==> config.mk <==
export PLATFORM = ihp-sg13g2
export DESIGN_NAME = quiz_judge_scoreboard
export DESIGN_NICKNAME = d
export VERILOG_FILES = /design/src/rtl/quiz_judge_scoreboard.sv
export SDC_FILE = /design/constraint.sdc
export NUM_CORES = 1
export LEC_CHECK = 0
export BUFFER_PORTS_ARGS = -buffer_cell sg13g2_buf_2
export CAP_MARGIN = 0
export CELL_PAD_IN_SITES_DETAIL_PLACEMENT = 1
export CELL_PAD_IN_SITES_GLOBAL_PLACEMENT = 1
export CORE_ASPECT_RATIO = 1.4
export CORE_MARGIN = 20
export CORE_UTILIZATION = 43
export DETAILED_ROUTE_END_ITERATION = 6
export PLACE_DENSITY_LB_ADDON = 0.1
export SLEW_MARGIN = 10
export SYNTH_ARGS = -nofsm -noshare
export SYNTH_HDL_FRONTEND = slang
export SYNTH_SLANG_ARGS = --single-unit
==> constraint.sdc <==
create_clock -name clk -period 1.09 [get_ports clk]
set_input_delay 0.218 -clock clk [delete_from_list [all_inputs] [get_ports clk]]
set_output_delay 0.218 -clock clk [all_outputs]
set_load 0.05 [all_outputs]
==> src/rtl/quiz_judge_scoreboard.sv <==
// quiz_judge_scoreboard: judges one quiz round at a time. It latches the first
// lit group, runs a bounded answer window, and applies the host verdict or a
// timeout to a saturating per-group score. It then pulses a clear request back
// to the lamp logic and waits for all lamps to go dark before re-arming.
// All outputs come straight from registers.
module quiz_judge_scoreboard #(
  parameter int ANSWER_CYCLES = 50,
  parameter int CLR_CYCLES    = 2,
  parameter int SCORE_W       = 4
) (
  input  logic               clk,
  input  logic               rst_n,
  input  logic [2:0]         lamp,
  input  logic               correct,
  input  logic               wrong,
  input  logic               score_clr,
  output logic               clr_req,
  output logic               busy,
  output logic [1:0]         grp,
  output logic [7:0]         remaining,
  output logic               timeout,
  output logic [SCORE_W-1:0] score0,
  output logic [SCORE_W-1:0] score1,
  output logic [SCORE_W-1:0] score2
);

  // The counter only has to reach CLR_CYCLES-1, but it needs at least one bit.
  localparam int CW = (CLR_CYCLES > 1) ? $clog2(CLR_CYCLES) : 1;
  localparam logic [CW-1:0] CLR_LAST = CW'(CLR_CYCLES - 1);
  localparam logic [7:0] WINDOW = 8'(ANSWER_CYCLES);

  typedef enum logic [1:0] {
    S_IDLE,
    S_ANSWER,
    S_CLEAR,
    S_WAIT_DARK
  } state_t;

  state_t             r_state;
  state_t             w_nextState;
  logic [1:0]         r_grp;
  logic [1:0]         w_nextGrp;
  logic [7:0]         r_remaining;
  logic [7:0]         w_nextRemaining;
  logic               r_clrReq;
  logic               w_nextClrReq;
  logic               r_timeout;
  logic               w_nextTimeout;
  logic               r_busy;
  logic [CW-1:0]      r_clrCnt;
  logic [CW-1:0]      w_nextClrCnt;
  logic               w_scoreInc;
  logic [1:0]         w_lowestLamp;
  logic [SCORE_W-1:0] r_score0;
  logic [SCORE_W-1:0] r_score1;
  logic [SCORE_W-1:0] r_score2;

  // Lowest set lamp bit wins when several groups light in the same cycle.
  always_comb begin
    w_lowestLamp = 2'd2;
    if (lamp[0]) begin
      w_lowestLamp = 2'd0;
    end else if (lamp[1]) begin
      w_lowestLamp = 2'd1;
    end
  end

  // State register for the round sequencer.
  always_ff @(posedge clk or negedge rst_n) begin
    if (!rst_n) begin
      r_state <= S_IDLE;
    end else begin
      r_state <= w_nextState;
    end
  end

  // Next-state and next-output logic; a verdict in ANSWER beats the timeout,
  // and wrong overrides correct when both are present.
  always_comb begin
    w_nextState     = r_state;
    w_nextGrp       = r_grp;
    w_nextRemaining = r_remaining;
    w_nextClrReq    = r_clrReq;
    w_nextTimeout   = 1'b0;
    w_nextClrCnt    = r_clrCnt;
    w_scoreInc      = 1'b0;
    case (r_state)
      S_IDLE: begin
        w_nextClrReq = 1'b0;
        if (lamp != 3'b000) begin
          w_nextGrp       = w_lowestLamp;
          w_nextRemaining = WINDOW;
          w_nextState     = S_ANSWER;
        end
      end
      S_ANSWER: begin
        if (wrong || correct || (r_remaining <= 8'd1)) begin
          w_nextState     = S_CLEAR;
          w_nextClrReq    = 1'b1;
          w_nextRemaining = 8'd0;
          w_nextClrCnt    = '0;
          w_scoreInc      = correct && !wrong;
          w_nextTimeout   = !correct && !wrong;
        end else begin
          w_nextRemaining = r_remaining - 8'd1;
        end
      end
      S_CLEAR: begin
        if (r_clrCnt == CLR_LAST) begin
          w_nextState  = S_WAIT_DARK;
          w_nextClrReq = 1'b0;
          w_nextClrCnt = '0;
        end else begin
          w_nextClrCnt = r_clrCnt + 1'b1;
        end
      end
      S_WAIT_DARK: begin
        w_nextClrReq = 1'b0;
        if (lamp == 3'b000) begin
          w_nextState = S_IDLE;
        end
      end
      default: begin
        w_nextState = S_IDLE;
      end
    endcase
  end

  // Registered copies of every round-related output plus the clear counter.
  always_ff @(posedge clk or negedge rst_n) begin
    if (!rst_n) begin
      r_grp       <= 2'd0;
      r_remaining <= 8'd0;
      r_clrReq    <= 1'b0;
      r_timeout   <= 1'b0;
      r_busy      <= 1'b0;
      r_clrCnt    <= '0;
    end else begin
      r_grp       <= w_nextGrp;
      r_remaining <= w_nextRemaining;
      r_clrReq    <= w_nextClrReq;
      r_timeout   <= w_nextTimeout;
      r_busy      <= (w_nextState != S_IDLE);
      r_clrCnt    <= w_nextClrCnt;
    end
  end

  // Saturating scores; a new-game clear takes precedence over any increment.
  always_ff @(posedge clk or negedge rst_n) begin
    if (!rst_n) begin
      r_score0 <= '0;
      r_score1 <= '0;
      r_score2 <= '0;
    end else if (score_clr) begin
      r_score0 <= '0;
      r_score1 <= '0;
      r_score2 <= '0;
    end else if (w_scoreInc) begin
      case (r_grp)
        2'd0: if (r_score0 != '1) r_score0 <= r_score0 + 1'b1;
        2'd1: if (r_score1 != '1) r_score1 <= r_score1 + 1'b1;
        default: if (r_score2 != '1) r_score2 <= r_score2 + 1'b1;
      endcase
    end
  end

  assign clr_req   = r_clrReq;
  assign busy      = r_busy;
  assign grp       = r_grp;
  assign remaining = r_remaining;
  assign timeout   = r_timeout;
  assign score0    = r_score0;
  assign score1    = r_score1;
  assign score2    = r_score2;

endmodule
==> metrics.md, run 1 <==
| Metric | Value |
|---|---|
| Status | complete, no violations |
| P_int | 2.19 mW |
| Layout fillers | 399 |
| Routed WL | 5450 µm |
| Synth Flop Type | dfrbpq_1 |
| Final core occ | 54.1% |
| Pleak | 154 nW |
| Worst slew pin tran | 0.274 ns |
| Combinational power share | 32.9% |
| Worst EP arrival | 1.07 ns |
| Placed Area | 2960 µm² |
| GRT Total Usage | 5.74% |
| Cells after Synth | 154 |
| FF+latch area | 1370 µm² |
| DRC errors left | 0 |
| Final setup fails | 0 |
| Die height | 131 µm |
| Setup crit end kind | flip-flop |
| Fin Hold WS | 0.171 ns |
| Max_slew headroom | 89.1% |
| Via count | 1285 |
| First-pass GRT wire length | 8510 µm |
| Hold Path Class | input port to flip-flop |
| Port Buffers | 32 |
| CTS max path bufs | 2 |
| Simple-gate share of the synthesized area | 32.6% |
| CP Launch Type | flip-flop |
| Largest net degree at the start of global routing | 9 |
| DRT antenna net count | 0 |
| Violation count after the first detailed-routing iteration | 88 |
| Design Area, Final | 3050 µm² |
| WL/cell | 26.4 µm |
| Antenna violations before repair | 0 |
| Vias in the first global route | 1300 |
| Total grt overflow | 0 |
| RSZ-0062 raised after global routing | no |
| Largest family of logic cells by synthesized area | simple AND/OR/NAND/NOR gates |
| Compound-gate portion of the synthesized area | 9.81% |
| Crit path max fanout | 8 |
| # IOs | 33 |
| Detailed Routing Iterations Pass 1 | 4 |
| Net Count, Synth | 162 |
| Pwr Total | 3.25 mW |
| Crit path kind | flip-flop to flip-flop |
| # Taps | 0 |
| Mux share of post-synthesis cell area | 0.711% |
| Worst-Skew Late Latency | 0.20 ns |
| Ys Warns | 1 |
| Nets | 216 |
| Clock Skew | 0.00537 ns |
| Die area | 13800 µm² |
| DP Wirelength | 4370 µm |
| Fin. Hold Viols | 0 |
| CTS Sinks | 28 |
| #FFs+latches synth | 28 |
| CTS tree | done |
| Pwr dens | 1070 nW/µm² |
| XOR/XNOR Fraction of Synth Area | 0% |
| Switch Pwr | 1.06 mW |
| Share of cells above drive strength 1 | 23.8% |
| Final min period | 0.993 ns |
| VDD IR-drop max | 0.00887 V |
| Sw Share | 32.5% |
| Max Cap Viol | 0 |
| CTS Buf Count | 5 |
| Clock Power Share | 11.7% |
| Drt via density | 6.24 |
| Multi-input gate area | 1110 µm² |
| Crit share post-route | 91.1% |
| Clk pin slew, worst setup/hold paths | 0.05 ns |
| Synthesized area | 2550 µm² |
| Initial Utilization | 45.3% |
| H-tree depth | 2 |
| Area of the core | 5630 µm² |
| DIE WIDTH | 105 µm |
| Maximum clock rate | 1.01 GHz |
| Final Max Tran Viols | 0 |
| Syn-to-layout area delta | 19.5% |
| Max-fanout violation count | 0 |
| Number of diodes | 0 |
| Clock Tree Root | buf_4 |
| Std-Cell Rows | 23 |
| Post-synthesis sequential area ratio | 53.8% |
| Worst path required time | 1.17 ns |
| Setup TNS | 0 ns |
| Share of power burned in registers | 55.4% |
| Library cells used by synthesis | 24 |
| Final Wtd Congestion | 0.500 |
| Mean post-synth cell area | 16.6 µm² |
==> synth_stat cells (2+ instances only) <==
master | instances | area (µm²)
nor4_2 | 3 | 65.3
nor3_1 | 12 | 109
and2_1 | 3 | 27.2
nor2_1 | 14 | 102
inv_1 | 10 | 54.4
nand2b_1 | 2 | 18.1
o21ai_1 | 7 | 63.5
nand2_1 | 11 | 79.8
nor2b_1 | 5 | 45.4
dfrbpq_1 | 28 | 1370
and3_1 | 3 | 38.1
a22oi_1 | 3 | 32.5
a21oi_1 | 14 | 127
nand3_1 | 14 | 127
nand4_1 | 5 | 54.4
buf_1 | 2 | 14.5
and4_1 | 4 | 58.1
nor4_1 | 4 | 43.5
nand2b_2 | 2 | 29.0
or2_1 | 4 | 36.3
==> placed cells by master (no fill, tap or decap) <==
master	n
o21ai_1	7
or2_1	4
a21oi_1	14
and3_1	3
nand2b_1	2
nand2b_2	2
buf_4	6
buf_1	12
nand2_1	11
nor4_2	4
nor4_1	3
nand3_1	14
and4_1	4
a22oi_1	3
a21o_1	1
and2_1	3
nor2b_1	5
a221oi_1	1
buf_2	37
nor2_1	14
inv_1	10
dfrbpq_1	28
nor3_1	12
mux2_1	1
nand4_1	5
==> flip-flops by register name (all words and copies together), names as in the netlist, 2 cells and up <==
name and count:
score2 4, grp 2, score0 4, r_state 2
remaining 8, score1 4
==> timing repair <==
item                                   CTS  global route
gates resized for setup                  0             1
endpoints found under the hold margin    0             0
hold buffers                             0             0
setup buffers                            0             0
setup endpoints to repair                0             5
==> path summary, 6_finish.rpt <==
path | depth (start not counted) | slack (ns) | from | endpoint
max | 6 | 0.1 | remaining[3] | remaining[6]
min | 2 | 0.17 | score_clr | score1[3]
max reg2reg | 6 | 0.1 | remaining[3] | remaining[6]
min reg2reg | 2 | 0.28 | remaining[7] | remaining[7]
max in group asynchronous | 2 | 0.54 | rst_n | remaining[6]
min in group asynchronous | 1 | 0.27 | rst_n | remaining[3]
==> routing by layer <==
layer	global-route usage, %	routed length (µm)	up-vias
Metal1	-	-	679
Metal4	0	98	0
Metal5	0	0	-
Metal3	7.28	1990	17
Metal2	16.9	3350	589
==> through the flow <==
step	setup WS (ns)	cells
floorplan	0.0572	154
global placement	0.0583	201
detailed placement	0.00933	201
CTS	0.0451	206
global route	0.0104	206
finish	0.0970	206
==> cell type report <==
class	count	area share, %
Sequential cell	28	45.0
Multi-Input combinational cell	113	36.5
Timing Repair Buffer	50	14.3
Clock buffer	5	2.38
Inverter	10	1.79
==> power by group through the flow <==
stage | Combinational (mW) | Sequential, mW | Clock (mW)
2_1_floorplan | 0.406 | 2.09 | 0
3_3_place_gp | 1.04 | 1.81 | 0
3_5_place_dp | 1.07 | 1.82 | 0
4_1_cts | 1.07 | 1.80 | 0.396
5_1_grt | 1.17 | 1.82 | 0.424
6_report | 1.07 | 1.80 | 0.379
==> critical path: stages (launching register included) <==
cell and delay, ns:
dfrbpq_1 0.19, buf_1 0.11, nor4_2 0.14, buf_2 0.15, a21oi_1 0.09, o21ai_1 0.10, a21oi_1 0.08
==> logic make-up after synthesis <==
group                  Yosys count
AO/OA/AOI/OAI                   26
buffers and inverters           13
flip-flops                      28
AND/OR/NAND/NOR                 86
multiplexers                     1
No activity file was read; power rests on OpenSTA's default activity.
==> inputs of run 2 (changes only) <==
--- a/config.mk
+++ b/config.mk
@@ -11,7 +11,7 @@
 export CELL_PAD_IN_SITES_GLOBAL_PLACEMENT = 1
 export CORE_ASPECT_RATIO = 1.4
 export CORE_MARGIN = 20
-export CORE_UTILIZATION = 43
+export CORE_UTILIZATION = 38
 export DETAILED_ROUTE_END_ITERATION = 6
 export PLACE_DENSITY_LB_ADDON = 0.1
 export SLEW_MARGIN = 10
==> constraint.sdc (replaced) <==
create_clock -name clk -period 0.8 [get_ports clk]
set_input_delay 0.16 -clock clk [delete_from_list [all_inputs] [get_ports clk]]
set_output_delay 0.16 -clock clk [all_outputs]
set_load 0.05 [all_outputs]
==> run 2 against run 1 <==
The flow now finishes with violations (setup timing). Sequential power up 39%. Worst hold slack worse by 0.041 ns. Critical path depth unchanged. Utilization increased by 10 points. Power up 80%. Global-route usage grew 0.44 points. Critical endpoint is now score0[2].
==> metrics.md, run 2 (synthesis gave the netlist of run 1 again) <==
| Metric | Value |
|---|---|
| Status | finished with violations |
| Failing checks | setup timing |
| Violation count after the first detailed-routing iteration | 110 |
| Die height | 137 µm |
| H-tree depth | 2 |
| DP Wirelength | 4730 µm |
| Std-Cell Rows | 24 |
| Max FFs per register | 8 |
| Pleak | 151 nW |
| Metal4 WL | 125 µm |
| Max Cap Viol | 0 |
| Metal3 routed wirelength | 2410 µm |
| Final Max Tran Viols | 0 |
| Detailed Routing Iterations Pass 1 | 4 |
| Clock Skew | 0.00336 ns |
| DRT antenna net count | 0 |
| First-pass GRT wire length | 10200 µm |
| Drt via density | 6.01 |
| Pwr dens | 1460 nW/µm² |
| Fin Hold WS | 0.129 ns |
| Crit path kind | flip-flop to flip-flop |
| Max-fanout violation count | 0 |
| Metal2 WL | 4350 µm |
| Port Buffers | 32 |
| Via count | 1454 |
| Worst path required time | 0.89 ns |
| Worst-Skew Late Latency | 0.20 ns |
| Hold_buf cts | 0 |
| Antenna violations before repair | 0 |
| Worst EP arrival | 1.08 ns |
| CTS max path bufs | 2 |
| Nets | 249 |
| Leading cell type in the layout, fill and taps excluded | buf_2 |
| Fin. Hold Viols | 0 |
| Max incr delay on CP | 0.19 ns |
| Routed WL | 6890 µm |
| CP max-delay cell | dfrbpq_2 |
| Total grt overflow | 0 |
| Number of diodes | 0 |
| CTS tree | done |
| Setup WS post-layout | -0.195 ns |
| CTS Sinks | 28 |
| Final setup fails | 26 |
| Die area | 15000 µm² |
| DIE WIDTH | 109 µm |
| Setup TNS | -2.69 ns |
| # IOs | 33 |
| Vias in the first global route | 1469 |
| VDD IR-drop max | 0.0134 V |
| Syn-to-layout area delta | 56.8% |
| CTS Buf Count | 5 |
| CP Launch Type | flip-flop |
| Maximum clock rate | 1.01 GHz |
| Largest net degree at the start of global routing | 9 |
| RSZ-0062 raised after global routing | yes |
| # Taps | 0 |
| DRC errors left | 0 |
| Area of the core | 6230 µm² |
| Initial Utilization | 41.0% |
| Max_slew headroom | 92.0% |
| Final Wtd Congestion | 0.524 |
| Clock Tree Root | buf_4 |
| Worst slew pin tran | 0.199 ns |
| Most frequent cells in the layout | 28 x buf_2, 24 x buf_1, 20 x dfrbpq_2 |
| Crit path max fanout | 7 |
| Critical path, cell by cell | nand2b_2, buf_1, nor4_2, buf_2, and4_1, nor3_2 |
| GRT Total Usage | 6.18% |
| Setup crit end kind | flip-flop |
| Share of cells above drive strength 1 | 46.3% |
| Hold Path Class | input port to flip-flop |
| Final min period | 0.995 ns |
| Clk pin slew, worst setup/hold paths | 0.05 ns |
| Crit share post-route | 124% |
| WL/cell | 28.5 µm |
run 2: report_power, final:
group	internal, mW	switching (mW)
registers	2.33	0.170
logic	1.43	1.32
clock network	0.274	0.316
total	4.04	1.81
run 2: what timing repair did:
item,4_1_cts,5_1_grt
setup buffers,10,8
endpoints found under the setup margin,37,44
gates resized for setup,49,38
gates cloned,0,0
pin swaps,13,25
run 2: cell type report:
cell class | instances | area [µm²]
clock buffer | 8 | 94.3
multi-input combinational | 113 | 1240
sequential | 28 | 1410
timing repair buffer | 83 | 1210
fill | 389 | 2230
inverter | 10 | 54.4
run 2: through the flow:
stage	utilization, %	cell area (µm²)	total power [mW]	setup slack (ns)	instances
after global routing	64.2	4000	6.08	-0.236	242
after global placement	51.1	3180	4.09	-0.137	220
after detailed placement	51.1	3180	4.15	-0.169	220
after CTS	59.9	3730	5.46	-0.130	236
after floorplan	-	2600	3.46	-0.128	154
final	64.2	4000	5.85	-0.195	242
run 2: per-layer routing:
metal | GRT usage (%) | vias up | share of wire (%)
Metal5 | 0 | - | 0
Metal4 | 0 | 0 | 1.8
Metal3 | 7.63 | 29 | 35
Metal2 | 18.5 | 676 | 63
Metal1 | - | 749 | -
run 2: final timing paths:
path	slack, ns	cells after the start	end	startpoint
hold reg to reg	0.32	2	clr_req	clr_req
min in group asynchronous	0.19	1	r_state[1]	rst_n
setup reg to reg	-0.19	6	score0[2]	r_state[1]
setup / recovery	-0.19	6	score0[2]	r_state[1]
hold / removal	0.13	2	score1[0]	score_clr
max in group asynchronous	0.39	2	score2[1]	rst_n
run 2: worst max-delay path: cells and delay by family, from the launching register on:
kind                   cells  cell delay [ns]
buffers and inverters      2             0.25
flip-flops                 1             0.19
AND/OR/NAND/NOR            4             0.45
==> inputs of run 3 (changes only) <==
--- a/config.mk
+++ b/config.mk
@@ -11,7 +11,7 @@
 export CELL_PAD_IN_SITES_GLOBAL_PLACEMENT = 1
 export CORE_ASPECT_RATIO = 1.4
 export CORE_MARGIN = 20
-export CORE_UTILIZATION = 38
+export CORE_UTILIZATION = 43
 export DETAILED_ROUTE_END_ITERATION = 6
 export PLACE_DENSITY_LB_ADDON = 0.1
 export SLEW_MARGIN = 10
==> constraint.sdc (replaced) <==
create_clock -name clk -period 1.1 [get_ports clk]
set_input_delay 0.22 -clock clk [delete_from_list [all_inputs] [get_ports clk]]
set_output_delay 0.22 -clock clk [all_outputs]
set_load 0.05 [all_outputs]
==> run 3 against run 2 <==
First-iteration DRC count decreased by 52%. Power fell by 45%. Worst setup slack better by 0.30 ns. Maximum frequency up 0.35%. Non-clock buffer count is 35 lower. Routed wire length fell by 22%. The run now ends clean. Worst hold slack improved by 0.041 ns. Sequential cell count unchanged. Cell count down 16%. Die area fell by 7.9%. Clock power shrank 37%. Critical endpoint is now remaining[6].
==> metrics.md, run 3 (synthesis gave the netlist of run 1 again) <==
| Metric | Value |
|---|---|
| Crit share post-route | 90.1% |
| VDD IR-drop max | 0.00755 V |
| Worst slew pin tran | 0.283 ns |
| CP Capture Point | remaining[6] |
| Pleak | 156 nW |
| Initial Utilization | 45.3% |
| Antenna violations before repair | 0 |
| Crit-path most repeated cell | a21oi_1 |
| R2r setup slk | 0.11 ns |
| Most frequent cells in the layout | 37 x buf_2, 28 x dfrbpq_1, 14 x a21oi_1, 14 x nand3_1, 14 x nor2_1 |
| First-pass GRT wire length | 8210 µm |
| Final Wtd Congestion | 0.504 |
| Multi-input gate area | 1110 µm² |
| R2r worst-path depth | 6 |
| Hold Crit Start | score_clr |
| Final setup fails | 0 |
| Port Buffers | 32 |
| # Taps | 0 |
| Hold Path Class | input port to flip-flop |
| Fin. Hold Viols | 0 |
| Final Max Tran Viols | 0 |
| DIE WIDTH | 105 µm |
| CP max-delay cell | dfrbpq_1 |
| Max incr delay on CP | 0.20 ns |
| CTS Sinks | 28 |
| CP Launch Type | flip-flop |
| Status | complete, no violations |
| DRT antenna net count | 0 |
| Origin of the critical flop-to-flop path | remaining[3] |
| Hold_buf cts | 0 |
| Die area | 13800 µm² |
| Syn-to-layout area delta | 18.9% |
| CTS tree | done |
| Critical Path Source | remaining[3] |
| WL/cell | 26.4 µm |
| Via count | 1260 |
| Setup crit end kind | flip-flop |
| Setup WS post-layout | 0.109 ns |
| Die height | 131 µm |
| Number of diodes | 0 |
| Worst path required time | 1.17 ns |
| Largest net degree at the start of global routing | 9 |
| Vias in the first global route | 1263 |
| Std-Cell Rows | 23 |
| Clk pin slew, worst setup/hold paths | 0.05 ns |
| Worst EP arrival | 1.06 ns |
| CTS Buf Count | 5 |
| # IOs | 33 |
| Detailed Routing Iterations Pass 1 | 4 |
| Violation count after the first detailed-routing iteration | 53 |
| Hold depth | 2 |
| Area of the core | 5630 µm² |
| Max Cap Viol | 0 |
| H-tree depth | 2 |
| Setup TNS | 0 ns |
| Worst R2R End | remaining[6] |
| GRT Total Usage | 5.47% |
| Max FFs per register | 8 |
| Final core occ | 53.8% |
| Total grt overflow | 0 |
| Worst-Skew Late Latency | 0.20 ns |
| Maximum clock rate | 1.01 GHz |
| Fin Hold WS | 0.171 ns |
| Nets | 214 |
| RSZ-0062 raised after global routing | no |
| Final min period | 0.991 ns |
| Critical path, cell by cell | buf_1, nor4_2, buf_2, a21oi_1, o21ai_1, a21oi_1 |
| Crit path kind | flip-flop to flip-flop |
| Max-fanout violation count | 0 |
| Routed WL | 5390 µm |
| Post-Place Worst Slack | 0.00398 ns |
| Layout fillers | 392 |
| DP Wirelength | 4230 µm |
| Share of cells above drive strength 1 | 24.0% |
| Crit path max fanout | 8 |
| Clock Skew | 0.00326 ns |
| Leading cell type in the layout, fill and taps excluded | buf_2 |
| FF+latch area | 1370 µm² |
| Pwr dens | 1060 nW/µm² |
| Max_slew headroom | 88.7% |
| Drt via density | 6.18 |
| CTS max path bufs | 2 |
| Clock Tree Root | buf_4 |
| DRC errors left | 0 |
==> run 3: final cells by class <==
| type | instances | share of cell area, % |
|---|---|---|
| Sequential cell | 28 | 45.2 |
| Multi-Input combinational cell | 113 | 36.7 |
| Timing Repair Buffer | 48 | 13.9 |
| Clock buffer | 5 | 2.39 |
| Inverter | 10 | 1.79 |
==> run 3: worst max-delay path, delay by kind of cell (launching register included) <==
family          cells  cell delay (ns)
buf+inv             2             0.27
compound gates      3             0.27
flops               1             0.20
simple gates        1             0.14
==> run 3: how the worst min path moves through the flow <==
| stage | slack (ns) | to |
|---|---|---|
| after global routing | 0.17 | score1[3] |
| after detailed placement | 0.27 | remaining[7] |
| after floorplan | 0.27 | r_clrCnt |
| after CTS | 0.16 | score1[3] |
| after global placement | 0.27 | remaining[7] |
| final | 0.17 | score1[3] |
==> run 3: routing by layer <==
layer	up-vias	wire (µm)	global-route usage, %
Metal5	-	0	0
Metal4	0	3	0
Metal3	2	1990	7.20
Metal2	577	3390	15.7
Metal1	681	-	-
==> run 3: power breakdown <==
| group | total [mW] | internal, mW | switching, mW |
|---|---|---|---|
| Combinational | 1.05 | 0.334 | 0.717 |
| Clock | 0.374 | 0.168 | 0.206 |
| Sequential | 1.79 | 1.66 | 0.123 |
==> run 3: timing repair <==
item / CTS / global route
resized for setup: 0 / 1
setup endpoints to repair: 0 / 4
setup buffers: 0 / 1
==> run 3: metrics by stage <==
| step | instance area [µm²] | instances | power, mW |
|---|---|---|---|
| 4_1_cts | 3010 | 203 | 3.23 |
| 6_report | 3030 | 204 | 3.21 |
| 5_1_grt | 3030 | 204 | 3.38 |
| 3_5_place_dp | 2940 | 198 | 2.85 |
| 2_1_floorplan | 2550 | 154 | 2.47 |
| 3_3_place_gp | 2940 | 198 | 2.81 |
